==> config.mk <==
export PLATFORM = ihp-sg13g2
export DESIGN_NAME = gold_shift_sequencer
export DESIGN_NICKNAME = d
export VERILOG_FILES = /design/src/rtl/gold_shift_sequencer.sv
export SDC_FILE = /design/constraint.sdc
export NUM_CORES = 1
export LEC_CHECK = 0
export BUFFER_PORTS_ARGS = -buffer_cell sg13g2_buf_2
export CAP_MARGIN = 20
export CORE_MARGIN = 20
export CORE_UTILIZATION = 44
export DETAILED_ROUTE_END_ITERATION = 16
export PLACE_DENSITY = 0.66
export SYNTH_ARGS = -nofsm -noshare
export SYNTH_HDL_FRONTEND = slang
export SYNTH_SLANG_ARGS = --single-unit
==> constraint.sdc <==
create_clock -name clkin -period 1.4 [get_ports clkin]
set_input_delay 0.14 -clock clkin [delete_from_list [all_inputs] [get_ports clkin]]
set_output_delay 0.14 -clock clkin [all_outputs]
set_load 0.02 [all_outputs]
==> src/rtl/gold_shift_sequencer.sv <==
`default_nettype none
// ============================================================================
//  Module      : gold_shift_sequencer
//  Description : Multi-channel Gold-code shift sequencer. Once per frame
//                period it streams QUA+1 code-shift words per channel over a
//                valid/ready interface. Each channel has its own base offset,
//                words advance by STEP modulo N, and the block provides
//                continuous or single-shot framing, a transmit gating window
//                and sticky overrun detection.
//  Revision    : 1.0 - initial release
// ============================================================================
module gold_shift_sequencer #(
    parameter int N          = 63,
    parameter int LENGTH     = $clog2(N),
    parameter int QUA        = 10,
    parameter int CHANNELS   = 2,
    parameter int STEP       = 1,
    parameter int OFFSET     = 5,
    parameter int HOLD       = 4,
    parameter int NUM_CYCLES = 100000
) (
    input  logic                         clkin,
    input  logic                         rst,
    input  logic                         en_i,
    input  logic                         mode_i,
    input  logic                         start_i,
    input  logic                         tready_i,
    output logic                         tvalid_o,
    output logic [CHANNELS*LENGTH-1:0]   code_o,
    output logic                         last_o,
    output logic                         gating_o,
    output logic                         busy_o,
    output logic                         overrun_o
);

    localparam int c_KW = (QUA > 0) ? $clog2(QUA + 1) : 1;
    localparam int c_TW = (NUM_CYCLES > 1) ? $clog2(NUM_CYCLES) : 1;
    localparam int c_HW = (HOLD > 0) ? $clog2(HOLD + 1) : 1;
    localparam int c_AW = LENGTH + 1;

    localparam logic [c_KW-1:0] c_QUA       = c_KW'(QUA);
    localparam logic [c_TW-1:0] c_RELOAD    = c_TW'(NUM_CYCLES - 1);
    localparam logic [c_HW-1:0] c_HOLD_LAST = (HOLD > 0) ? c_HW'(HOLD - 1) : '0;
    localparam logic [c_AW-1:0] c_STEP      = c_AW'(STEP);
    localparam logic [c_AW-1:0] c_N         = c_AW'(N);

    typedef enum logic [1:0] {
        S_IDLE = 2'd0,
        S_RUN  = 2'd1,
        S_TAIL = 2'd2
    } state_t;

    state_t            r_state, w_state_nxt;
    logic [c_TW-1:0]   r_timer;
    logic              r_arm;
    logic [c_KW-1:0]   r_k, w_k_nxt;
    logic [c_HW-1:0]   r_cnt, w_cnt_nxt;
    logic              r_valid, w_valid_nxt;
    logic              r_busy, w_busy_nxt;
    logic              r_gating, w_gating_nxt;
    logic              r_last, w_last_nxt;
    logic              r_overrun, w_overrun_nxt;

    logic              w_tick;
    logic              w_accept;
    logic              w_hs;
    logic              w_load;
    logic              w_adv;

    assign w_tick   = en_i && (r_timer == '0);
    assign w_accept = w_tick && (!mode_i || r_arm);
    assign w_hs     = r_valid && tready_i;

    // Frame timer: held at zero while disabled, ticks on the first enabled
    // cycle and then once every NUM_CYCLES cycles.
    always_ff @(posedge clkin) begin
        if (rst) begin
            r_timer <= '0;
        end else if (!en_i) begin
            r_timer <= '0;
        end else if (r_timer == '0) begin
            r_timer <= c_RELOAD;
        end else begin
            r_timer <= r_timer - 1'b1;
        end
    end

    // Single-shot arm flag: a start request wins over consumption so a pulse
    // coinciding with an accepted tick is not lost.
    always_ff @(posedge clkin) begin
        if (rst) begin
            r_arm <= 1'b0;
        end else if (start_i) begin
            r_arm <= 1'b1;
        end else if (w_tick && mode_i && r_arm) begin
            r_arm <= 1'b0;
        end
    end

    // Sequencer state and registered stream outputs.
    always_ff @(posedge clkin) begin
        if (rst) begin
            r_state   <= S_IDLE;
            r_k       <= '0;
            r_cnt     <= '0;
            r_valid   <= 1'b0;
            r_busy    <= 1'b0;
            r_gating  <= 1'b0;
            r_last    <= 1'b0;
            r_overrun <= 1'b0;
        end else begin
            r_state   <= w_state_nxt;
            r_k       <= w_k_nxt;
            r_cnt     <= w_cnt_nxt;
            r_valid   <= w_valid_nxt;
            r_busy    <= w_busy_nxt;
            r_gating  <= w_gating_nxt;
            r_last    <= w_last_nxt;
            r_overrun <= w_overrun_nxt;
        end
    end

    // Next-state logic: frame start, word advance, tail countdown, overrun.
    always_comb begin
        w_state_nxt   = r_state;
        w_k_nxt       = r_k;
        w_cnt_nxt     = r_cnt;
        w_valid_nxt   = r_valid;
        w_busy_nxt    = r_busy;
        w_gating_nxt  = r_gating;
        w_overrun_nxt = r_overrun;
        w_load        = 1'b0;
        w_adv         = 1'b0;

        case (r_state)
            S_IDLE: begin
                if (w_accept) begin
                    w_state_nxt  = S_RUN;
                    w_load       = 1'b1;
                    w_k_nxt      = '0;
                    w_valid_nxt  = 1'b1;
                    w_busy_nxt   = 1'b1;
                    w_gating_nxt = 1'b1;
                end
            end
            S_RUN: begin
                if (w_hs && (r_k == c_QUA)) begin
                    if (w_accept) begin
                        // New frame lands exactly on the final handshake:
                        // back-to-back frames, not an overrun.
                        w_load  = 1'b1;
                        w_k_nxt = '0;
                    end else begin
                        w_valid_nxt = 1'b0;
                        w_busy_nxt  = 1'b0;
                        w_cnt_nxt   = '0;
                        if (HOLD == 0) begin
                            w_state_nxt  = S_IDLE;
                            w_gating_nxt = 1'b0;
                        end else begin
                            w_state_nxt = S_TAIL;
                        end
                    end
                end else if (w_accept) begin
                    // Period expired with words still pending: restart the
                    // sequence in place and flag it.
                    w_overrun_nxt = 1'b1;
                    w_load        = 1'b1;
                    w_k_nxt       = '0;
                end else if (w_hs) begin
                    w_adv   = 1'b1;
                    w_k_nxt = r_k + 1'b1;
                end
            end
            S_TAIL: begin
                if (w_accept) begin
                    w_state_nxt = S_RUN;
                    w_load      = 1'b1;
                    w_k_nxt     = '0;
                    w_valid_nxt = 1'b1;
                    w_busy_nxt  = 1'b1;
                end else if (r_cnt == c_HOLD_LAST) begin
                    w_state_nxt  = S_IDLE;
                    w_gating_nxt = 1'b0;
                end else begin
                    w_cnt_nxt = r_cnt + 1'b1;
                end
            end
            default: begin
                w_state_nxt = S_IDLE;
            end
        endcase

        w_last_nxt = w_valid_nxt && (w_k_nxt == c_QUA);
    end

    // Per-channel shift accumulators: base reload at frame start, modulo-N
    // step on every accepted word.
    for (genvar c = 0; c < CHANNELS; c++) begin : g_ch
        localparam logic [LENGTH-1:0] c_BASE = LENGTH'((c * OFFSET) % N);

        logic [LENGTH-1:0] r_acc;
        logic [c_AW-1:0]   w_sum;
        logic [LENGTH-1:0] w_wrap;

        assign w_sum  = {1'b0, r_acc} + c_STEP;
        assign w_wrap = (w_sum >= c_N) ? LENGTH'(w_sum - c_N) : LENGTH'(w_sum);

        // Accumulator register for this channel.
        always_ff @(posedge clkin) begin
            if (rst) begin
                r_acc <= '0;
            end else if (w_load) begin
                r_acc <= c_BASE;
            end else if (w_adv) begin
                r_acc <= w_wrap;
            end
        end

        assign code_o[c*LENGTH +: LENGTH] = r_acc;
    end

    assign tvalid_o  = r_valid;
    assign last_o    = r_last;
    assign gating_o  = r_gating;
    assign busy_o    = r_busy;
    assign overrun_o = r_overrun;

endmodule
`default_nettype wire

## Yosys cells after proc, flatten, opt, wreduce, memory -nomap -nowiden

Index checks and enable logic that the tools add are counted.

| storage, ports and cells | value |
|---|---|
| word-level logic and storage cells | 104 |
| output and inout bits | 17 |
| register bits after elaboration | 44 |

| cells by class | value |
|---|---|
| add/sub/neg operators | 7 |
| bitwise operators | 2 |
| eq/ne operators | 13 |
| $lt $le $gt $ge | 2 |
| reduce and logical (&&, ||, !) cells | 26 |
| mux-type cells | 40 |

Operators with widths:

| operator | count |
|---|---|
| $mux W3 | 6 |
| $logic_not A17 Y1 | 1 |
| $mux W17 | 1 |
| $sub A17 B1 Y17 const B | 1 |
| $mux W1 | 16 |
| $mux W4 | 4 |
| $add A6 B1 Y7 const B | 2 |
| $ge A7 B6 Y1 const B | 2 |
| $mux W6 | 2 |
| $ne A2 B2 Y1 const B | 6 |
| $reduce_and A4 Y1 | 3 |
| $sub A6 B6 Y6 const B | 2 |
| $mux W2 | 5 |
| $reduce_bool A2 Y1 | 5 |
| $eq A4 B4 Y1 const B | 2 |
| $pmux W4 S2 | 1 |
| $logic_and A1 B1 Y1 | 7 |
| $pmux W1 S2 | 3 |
| $pmux W2 S3 | 1 |
| $pmux W3 S2 | 1 |
| $reduce_or A2 Y1 | 3 |
| $reduce_or A3 Y1 | 2 |
| $reduce_and A5 Y1 | 1 |
| $add A4 B1 Y4 const B | 1 |
| other kinds (11) | 12 |

## Depth between registers and ports, before layout

Gate-level depths: netlist of run 1.

| logic depth | value |
|---|---|
| word-level depth | 8 |
| gate-level depth with buffers | 8 |
| mapped depth without buffers | 6 |

## Worst setup path before layout of run 1

No wires, ideal clock.

| path | value |
|---|---|
| path type | register -> register |
| start | register r_timer[0] |
| end | register r_last, in the netlist last_o |
| arrival time | 1260 ps |
| required time | 1264 ps |
| stages on the path, launching flop included | 9 |
| library setup time | 136 ps |
| path slack | 4 ps |
| cells stage by stage | dfrbpq_1 or4_1 buf_4 nor4_1 a21oi_2 and2_1 buf_2 mux2_1 nor4_2 |

| between the ends | value |
|---|---|
| word-level cells in the longest chain between the ends | 8 |
| elaborated cells between the ends (all ways) | 13 |
| those cells by class | eq/ne (1); mux (8); reduce/logical (4) |

Ends and longest elaborated chain:

| item | RTL line | text |
|---|---|---|
| start: declaration | 54 | `logic [c_TW-1:0] r_timer;` |
| start signal: assignment | 82 | `r_timer <= c_RELOAD;` |
| start signal: assignment | 84 | `r_timer <= r_timer - 1'b1;` |
| $logic_not A17 Y1 * | 70 | `assign w_tick = en_i && (r_timer == '0);` |
| $logic_and A1 B1 Y1 * | 70 |  |
| $logic_and A1 B1 Y1 * | 71 | `assign w_accept = w_tick && (!mode_i \|\| r_arm);` |
| $mux W4, on equally long branches | - |  |
| $mux W4 | 147 | `if (w_hs && (r_k == c_QUA)) begin` |
| $pmux W4 S2 | 135 | `case (r_state)` |
| $eq A4 B4 Y1 | 194 | `w_last_nxt = w_valid_nxt && (w_k_nxt == c_QUA);` |
| $logic_and A1 B1 Y1 * | 194 |  |
| end signal: assignment | 118 | `r_last <= w_last_nxt;` |
| end: declaration | 61 | `logic r_last, w_last_nxt;` |

Every way passes the cells marked *; elsewhere a longest branch is shown, timed or not.
A chain may end at the register's enable or synchronous reset.

## Worst setup path after layout of run 1

| path | value |
|---|---|
| start | register r_timer[11] |
| end | register g_ch[1].r_acc[2] |

| between the ends | value |
|---|---|
| word-level cells in the longest chain between the ends | 7 |
| elaborated cells between the ends (all ways) | 10 |
| those cells by class | mux (6); reduce/logical (4) |

Ends and longest elaborated chain:

| item | RTL line | text |
|---|---|---|
| $logic_not A17 Y1 * | 70 |  |
| $logic_and A1 B1 Y1 * | 70 |  |
| $logic_and A1 B1 Y1 * | 71 |  |
| $mux W1 | 164 | `end else if (w_accept) begin` |
| $mux W1 | 147 |  |
| $mux W1 | 135 |  |
| $reduce_bool A2 Y1 (no line) | - |  |
| end signal: assignment | 214 | `r_acc <= c_BASE;` |
| end signal: assignment | 216 | `r_acc <= w_wrap;` |
| end: declaration | 202 | `logic [LENGTH-1:0] r_acc;` |

Marked as above.

==> results.md, run 1 <==
- Total GRT Usage: 0.05130
- Crit path time final: 1332 ps
- Synth Warn #: 1
- Syn Std Cell Area: 0.004182 sq mm
- Area delta synth->final: 22.26%
- Max-cap check violation count: 0
- Final hold violations: 0
- Peak Freq: 750.8 MHz
- Later-pin clock latency in the skew report: 230 ps
- CORE AREA: 0.009163 sq mm
- Top Ports: 23
- Length of the first detailed-routing pass in iterations: 4
- Setup violations, final: 0
- Slowest library cell on the worst path: and4_2
- Seq cells post-synth: 44
- Yosys top cell by area: dfrbpq_1
- Initial Utilization: 0.4564
- Reg clk slew, reported paths: 50 ps
- Max-fanout violation count: 0
- Hold Path Class: in2reg
- Crit-path max FO: 7
- Routed WL: 6883 um
- Setup TNS Final: 0 ps
- Area of the multi-input gates: 0.001883 sq mm
- H-tree Lvls: 3
- Crit-path cells: nor4_2 > and4_2 > buf_2 > a21oi_2 > and2_2 > buf_1 > a221oi_1
- WP data required: 1490 ps
- Final instance area: 0.005113 sq mm
- Unique masters post-synth: 33
- Post-synth top area share: 0.5154
- Hold_buf cts: 0
- P_leak: 269.6 nW
- Post-Place Cells: 344
- HPWL after DPL: 5167 um
- Vias/cell: 5.425
- Largest net degree at the start of global routing: 9
- Multiplexer share of the synthesized area: 0.004339
- Worst clock skew: 6.290 ps
- Port buffer count: 22
- Register Area: 0.002157 sq mm
- First-pass GRT wire length: 11,270 um
- Share of layout cells above drive strength 1: 0.1381
- Slew HR: 0.8979
- First DRT Iteration DRCs: 111
- Slew Limit Fails: 0
- Clk sinks: 44
- Overflow after GRT: 0
- Root buffer cell: buf_4
- Die Width: 137.5 um
- CTS tree: built
- Share of the yosys chip area belonging to registers: 0.5154
- Most frequent cells in the layout: 44 x tiehi, 43 x dfrbpq_1, 31 x buf_1
- Placed inst area: 0.004884 sq mm
- Cell count after synthesis: 256
- Status: finished, final reports clean
- Initial antenna violation count: 0
- DR WL/cell: 19.01 um
- Die ar.: 0.01890 sq mm
- Final Net Count: 366
- Critical path endpoint category: flip-flop
- Critical Path Start Type: flip-flop
- DRC viols: 0
- CTS Buf Count: 9
- Power per cell area: 531.6 mW/mm^2
- Die extent in y: 137.5 um
- Least-Margin Pin Slew: 256.0 ps
- Avg Inst Size Synth: 16.34 sq um
- RePlAce Congestion: 0.4818
- Peak supply drop: 0.005536 V
- Commonest non-fill, non-tap cell in the layout: tiehi
- Final ANT Viol Nets: 0
- Critical path's largest stage delay: 230 ps
- Final non-filler cell total: 362
- Final period util: 0.9513
- Fillers: 526
- Largest cells by area after synthesis: dfrbpq_1 52%, a21oi_1 6.3%, nor2_1 5.0%, o21ai_1 3.9%, a221oi_1 2.4%
- XOR/XNOR Fraction of Synth Area: 0.03124
- CP arrival: 1420 ps
- Site Rows: 25
- Simple-gate share of the synthesized area: 0.2616
- Compound-cell area share of the yosys netlist: 0.1466
- Total number of vias: 1,964
- Vias in the first global route: 2,029
- Num tapcells: 0
- Longest Clk Path Bufs: 2
- Main combinational cell family by area after synthesis: simple AND/OR/NAND/NOR gates
- Setup CP Type: reg2reg
- Antenna cells: 0
## logic make-up (layout without fill, tap and decap cells)
logic type,after synthesis,after routing
AND/OR/NAND/NOR,115,115
AO/OA/AOI/OAI,61,61
flip-flops,44,44
buffers and inverters,25,88
XOR/XNOR,9,9
other,1,44
multiplexers,1,1
## path summary, 6_finish.rpt
path | from | to | slack [ps] | depth (start not counted)
setup / recovery | r_timer[11] | g_ch[1].r_acc[2] | 70 | 7
hold / removal | start_i | r_arm | 70 | 3
setup reg to reg | r_timer[11] | g_ch[1].r_acc[2] | 70 | 7
hold reg to reg | overrun_o | overrun_o | 290 | 2
## flip-flops by register name (all words and copies together) (netlist names)
| signal | flops |
|---|---|
| overrun_o | 1 |
| g_ch.r_acc | 12 |
| r_arm | 1 |
| busy_o | 1 |
| r_state | 2 |
| r_timer | 17 |
| r_cnt | 3 |
| r_k | 4 |
| gating_o | 1 |
| last_o | 1 |
| tvalid_o | 1 |
## final cells by class
cell class,instances,area share
clock buffers,9,0.02555
inverters,16,0.01703
clock inverters,4,0.004258
tie cells,44,0.06246
multi-input cells,186,0.3683
repair buffers,59,0.1004
flip-flops and latches,44,0.4219
## routing by layer
metal,vias up,global-route usage,routed length [um]
Metal5,-,0,0
Metal4,0,0,143
Metal3,24,0.08271,3011
Metal2,824,0.1280,3728
Metal1,1116,-,-
## worst max-delay path: cells and delay by family (launching register included)
| kind | cells | cell delay (ps) |
|---|---|---|
| DFF | 1 | 190 |
| and+or+nand+nor | 3 | 560 |
| AOI/OAI and AO/OA | 2 | 240 |
| buffers and inverters | 2 | 210 |
## stage by stage
stage                     worst slack (ps)  hold WS [ps]    util  power (mW)
after floorplan                      4.076         234.5       -       2.066
after global placement               10.58         272.7  0.5331       2.176
after detailed placement            -7.381         278.1  0.5331       2.178
after CTS                            19.56         56.04  0.5517       2.715
after global routing                -20.65         44.27  0.5580       2.834
final                                68.16         71.45  0.5580       2.718
## synthesized netlist by cell type (all sizes together)
master / n
or2: 8
mux2: 1
or3: 1
nand4: 6
xor2: 5
a21oi: 30
and2: 6
inv: 16
a21o: 3
buf: 9
xnor2: 4
dfrbpq: 44
nor4: 10
and3: 3
tiehi: 1
nand2: 13
a221oi: 7
nand2b: 6
o21ai: 18
nand3: 8
a22oi: 3
nand3b: 2
nor2b: 6
nor2: 30
and4: 3
nor3: 9
or4: 4
## where the power goes
group | internal [mW] | switching, mW
sequential | 1.79 | 0.0319
combinational | 0.163 | 0.201
clock | 0.245 | 0.289
## repair_timing
action / CTS / global route
setup buffers: 1 / 4
endpoints found under the setup margin: 2 / 20
resized for setup: 2 / 6
pin swaps: 1 / 5
endpoints found under the hold margin: 0 / 0
Power figures use the tool's default switching activity.
==> run 2: changes to the inputs <==
--- a/config.mk
+++ b/config.mk
@@ -8,9 +8,9 @@
 export BUFFER_PORTS_ARGS = -buffer_cell sg13g2_buf_2
 export CAP_MARGIN = 20
 export CORE_MARGIN = 20
-export CORE_UTILIZATION = 44
+export CORE_UTILIZATION = 50
 export DETAILED_ROUTE_END_ITERATION = 16
-export PLACE_DENSITY = 0.66
+export PLACE_DENSITY = 0.74
 export SYNTH_ARGS = -nofsm -noshare
 export SYNTH_HDL_FRONTEND = slang
 export SYNTH_SLANG_ARGS = --single-unit
==> run 2 against run 1 <==
Against the previous run:
- non-clock buffer count is the same
- highest routed layer unchanged
- sequential share of layout area is 0.28 points higher
- fmax is 1.5% higher
- total power fell by 1.1%
- combinational power shrank 5%
==> results.md, run 2 (synthesized netlist as in run 1, its figures left out) <==
- Psw: 502.4 uW
- Longest Clk Path Bufs: 2
- Setup WS post-layout: 87.44 ps
- Crit path time final: 1313 ps
- Crit-path max FO: 5
- Setup violations, final: 0
- Metal3 wire len: 3044 um
- Reg clk slew, reported paths: 50 ps
- DRC viols: 0
- Power per cell area: 529.4 mW/mm^2
- Num tapcells: 0
- HPWL after DPL: 5217 um
- Die Width: 131.5 um
- Critical Path Start Type: flip-flop
- WP data required: 1490 ps
- Clk sinks: 44
- Routed wl Metal4: 151 um
- Site Rows: 23
- Total number of vias: 2,006
- Root buffer cell: buf_4
- Later-pin clock latency in the skew report: 230 ps
- CORE AREA: 0.007929 sq mm
- Antenna cells: 0
- Die ar.: 0.01728 sq mm
- Final Net Count: 366
- Max reg flops: 17
- H-tree Lvls: 3
- Regs by FF count: r_timer: 17 flops, g_ch.r_acc: 12 flops, r_k: 4 flops
- Top Family by Delay on Critical Path: simple AND/OR/NAND/NOR gates
- Crit-path cells: nor4_1 > and4_2 > buf_1 > a21oi_2 > buf_4 > nand2_1 > buf_1 > nor2_1 > nor4_1
- First-pass GRT wire length: 10,740 um
- Final period util: 0.9375
- R2r setup slk: 90 ps
- Hold_buf cts: 0
- Vias in the first global route: 1,989
- Initial Utilization: 0.5275
- Final hold violations: 0
- Peak supply drop: 0.004615 V
- Slew Limit Fails: 0
- Hold_ws: 61.20 ps
- Status: finished, final reports clean
- CTS Buf Count: 9
- Pre-CTS WS: 9.704 ps
- Total GRT Usage: 0.05421
- Port buffer count: 22
- Power Total: 2.687 mW
- Register share of total power: 0.679
- WP buf/inv: 3
- RePlAce Congestion: 0.4782
- Largest net degree at the start of global routing: 9
- Largest reg by FF count: r_timer
- Overflow after GRT: 0
- Final ANT Viol Nets: 0
- Max-fanout violation count: 0
- Critical path endpoint category: flip-flop
- Area delta synth->final: 21.34%
- Top Ports: 23
- Vias/cell: 5.541
- Cell Int Power: 2.184 mW
- Die extent in y: 131.5 um
- Length of the first detailed-routing pass in iterations: 4
- RSZ-0062 raised after global routing: no
- Slowest library cell on the worst path: and4_2
- Hold Path Class: in2reg
- Worst clock skew: 4.271 ps
- Most frequent cells in the layout: 44 x dfrbpq_1, 44 x tiehi, 31 x buf_1
- CTS tree: built
- DR WL/cell: 18.56 um
- Fillers: 434
- Least-Margin Pin Slew: 262.0 ps
- WL Metal2: 3522 um
- Sw Share: 0.1870
- Slew HR: 0.8955
- Clk pwr share: 0.193
- Routed WL: 6717 um
- Peak Freq: 761.9 MHz
- Max-cap check violation count: 0
- Final Util: 0.6400
- Critical path's largest stage delay: 230 ps
- Gate power share: 0.128
- Share of layout cells above drive strength 1: 0.1298
- CP arrival: 1400 ps
- P_leak: 193.6 nW
- Setup CP Type: reg2reg
- Initial antenna violation count: 0
- First DRT Iteration DRCs: 71
- Setup TNS Final: 0 ps
==> run 2: cell type report <==
| cell class | count | area, sq um | area share |
|---|---|---|---|
| Clock buffer | 9 | 130.6 | 0.02574 |
| Clock inverter | 4 | 21.77 | 0.004290 |
| Inverter | 16 | 87.09 | 0.01716 |
| Multi-Input combinational cell | 186 | 1871 | 0.3686 |
| Sequential cell | 44 | 2156 | 0.4247 |
| Tie cell | 44 | 319.3 | 0.06292 |
| Timing Repair Buffer | 59 | 489.9 | 0.09653 |
==> run 2: per-stage QoR <==
stage | cell area (sq um) | std cells
after CTS | 5006 | 357
after detailed placement | 4854 | 344
after global routing | 5075 | 362
after floorplan | 4494 | 299
after global placement | 4854 | 344
final | 5075 | 362
==> run 2: power by group through the flow <==
stage | clock, mW | combinational (mW) | sequential [mW]
after global routing | 0.582 | 0.385 | 1.83
after floorplan | 0 | 0.218 | 1.85
final | 0.517 | 0.345 | 1.82
after global placement | 0 | 0.319 | 1.84
after CTS | 0.535 | 0.322 | 1.82
after detailed placement | 0 | 0.321 | 1.85
==> run 2: per-layer routing <==
| metal | global-route usage | share of wire |
|---|---|---|
| Metal5 | 0 | 0 |
| Metal4 | 0 | 0.022 |
| Metal3 | 0.09045 | 0.45 |
| Metal2 | 0.1313 | 0.52 |
==> run 2: final timing paths <==
path               startpoint          endpoint  depth (start not counted)
setup reg to reg  r_timer[15]  g_ch[1].r_acc[3]                          9
hold reg to reg      r_cnt[2]          r_cnt[2]                          2
setup / recovery  r_timer[15]  g_ch[1].r_acc[3]                          9
hold / removal            rst  g_ch[1].r_acc[2]                          2
==> run 2: what timing repair did <==
action                                  CTS  global route
endpoints found under the setup margin    1            23
resized for setup                         0             5
hold endpoints to repair                  0             0
pin swaps                                 2             5
setup buffers                             0             5
==> run 3: changes to the inputs <==
--- a/config.mk
+++ b/config.mk
@@ -7,7 +7,7 @@
 export LEC_CHECK = 0
 export BUFFER_PORTS_ARGS = -buffer_cell sg13g2_buf_2
 export CAP_MARGIN = 20
-export CORE_MARGIN = 20
+export CORE_MARGIN = 35
 export CORE_UTILIZATION = 50
 export DETAILED_ROUTE_END_ITERATION = 16
 export PLACE_DENSITY = 0.74
==> run 3 against run 2 <==
Against the previous run:
- sequential power barely moved
- final area is 1.8% higher
- routed wire length up 14%
- global-route usage fell by 1.6 points
==> results.md, run 3 (synthesized netlist as in run 1, its figures left out) <==
- Status: finished, final reports clean
- H-tree Lvls: 3
- Worst clock skew: 6.553 ps
- DR WL/cell: 20.93 um
- Power Total: 2.713 mW
- Share of layout cells above drive strength 1: 0.1444
- Vias in the first global route: 1,951
- Largest reg by FF count: r_timer
- Register share of total power: 0.674
- Total GRT Usage: 0.03793
- Fillers: 435
- Slew HR: 0.8960
- Top Ports: 23
- Die extent in y: 161.5 um
- Hold wc startpoint: rst
- Site Rows: 23
- CTS Buf Count: 9
- Power per cell area: 525.3 mW/mm^2
- HPWL after DPL: 5800 um
- Area delta synth->final: 23.47%
- Placed inst area: 0.004848 sq mm
- Setup violations, final: 0
- Port buffer count: 22
- Hold_buf cts: 0
- Peak Freq: 718.5 MHz
- CTS tree: built
- R2R depth: 7
- Critical Path Start Type: flip-flop
- Vias/cell: 5.695
- Die Width: 161.5 um
- First DRT Iteration DRCs: 129
- Largest net degree at the start of global routing: 9
- Reg clk slew, reported paths: 50 ps
- Sw Share: 0.1902
- Final hold violations: 0
- Peak supply drop: 0.005667 V
- Overflow after GRT: 0
- P_leak: 189.3 nW
- Critical path endpoint category: flip-flop
- Hold Path Class: in2reg
- WP data required: 1500 ps
- Max reg flops: 17
- Worst r2r src: r_timer[0]
- Final period util: 0.9942
- Psw: 516.0 uW
- R2r setup slk: 8 ps
- Total number of vias: 2,090
- Metal3 usage: 0.05776
- DRC viols: 0
- Root buffer cell: buf_4
- Register Area: 0.002165 sq mm
- Later-pin clock latency in the skew report: 230 ps
- GRT Metal4 Usage: 0.0006751
- Reg2reg end: last_o
- Initial Utilization: 0.5275
- Metal2 usage: 0.09755
- Regs by FF count: r_timer: 17 flops, g_ch.r_acc: 12 flops, r_k: 4 flops
- Clk pwr share: 0.191
- Longest Clk Path Bufs: 2
- Max-cap check violation count: 0
- Final instance area: 0.005164 sq mm
- Routed WL: 7683 um
- WHS Path Cells: 2
- Commonest non-fill, non-tap cell in the layout: tiehi
- Antenna cells: 0
- Num tapcells: 0
- Length of the first detailed-routing pass in iterations: 4
- Final Net Count: 371
- Cell Int Power: 2.196 mW
- Gate power share: 0.135
- RSZ-0062 raised after global routing: yes
- Crit-path max FO: 5
- Setup CP Type: reg2reg
- GR peak layer: Metal2
- Clk sinks: 44
- Hold endpoint: g_ch[1].r_acc[0]
- Final ANT Viol Nets: 0
- Initial antenna violation count: 0
- CORE AREA: 0.007929 sq mm
- Least-Margin Pin Slew: 260.8 ps
- Area of the multi-input gates: 0.001883 sq mm
- Most frequent cells in the layout: 44 x tiehi, 39 x dfrbpq_1, 37 x buf_1
- First-pass GRT wire length: 11,460 um
- Slew Limit Fails: 0
- Crit path time final: 1392 ps
- Final Util: 0.6513
- Die ar.: 0.02607 sq mm
- Max-fanout violation count: 0
- RePlAce Congestion: 0.4767
- CP arrival: 1490 ps
run 3: critical path, stage by stage, from the launching register on:
cell	delay, ps
dfrbpq_1	180
or4_1	280
nor2_2	120
nand4_1	120
buf_2	110
a221oi_1	230
inv_1	100
nor4_2	120
run 3: power groups by stage:
stage | sequential (mW) | combinational, mW | clock [mW]
6_report | 1.83 | 0.366 | 0.519
3_5_place_dp | 1.85 | 0.321 | 0
4_1_cts | 1.82 | 0.331 | 0.542
2_1_floorplan | 1.85 | 0.218 | 0
5_1_grt | 1.83 | 0.404 | 0.584
3_3_place_gp | 1.84 | 0.316 | 0
run 3: worst max-delay path by stage:
stage / depth (start not counted) / start / slack [ps] / end
finish: 7 / r_timer[0] / 8 / last_o
CTS: 7 / r_timer[12] / 20 / r_cnt[1]
global placement: 6 / r_timer[0] / 10 / last_o
detailed placement: 6 / r_timer[12] / -40 / last_o
global route: 7 / r_timer[3] / -50 / last_o
floorplan: 8 / r_timer[0] / 4 / last_o
run 3: layout make-up:
| cell class | count | share of cell area |
|---|---|---|
| flip-flops and latches | 44 | 0.4192 |
| inverters | 16 | 0.01687 |
| tie cells | 44 | 0.06184 |
| clock buffers | 9 | 0.02530 |
| multi-input cells | 186 | 0.3647 |
| clock inverters | 4 | 0.004216 |
| repair buffers | 64 | 0.1079 |
run 3: per-layer routing:
layer | wire length [um] | share of wire
Metal4 | 260 | 0.034
Metal2 | 4159 | 0.54
Metal3 | 3245 | 0.42
Metal5 | 17 | 0.0022
run 3: timing repair:
action,4_1_cts,5_1_grt
setup buffers,2,11
cloned,0,0
gates resized for setup,3,10
endpoints found under the setup margin,3,20
pin swaps,2,11
run 3: through the flow:
stage / hold WS [ps] / TNS [ps] / worst slack [ps] / instances
2_1_floorplan: 234.5 / 0 / 4.076 / 299
3_3_place_gp: 273.2 / 0 / 14.21 / 341
3_5_place_dp: 274.9 / -42.53 / -42.53 / 341
4_1_cts: 58.88 / 0 / 15.16 / 356
5_1_grt: 53.59 / -90.56 / -51.39 / 367
6_report: 68.28 / 0 / 8.152 / 367
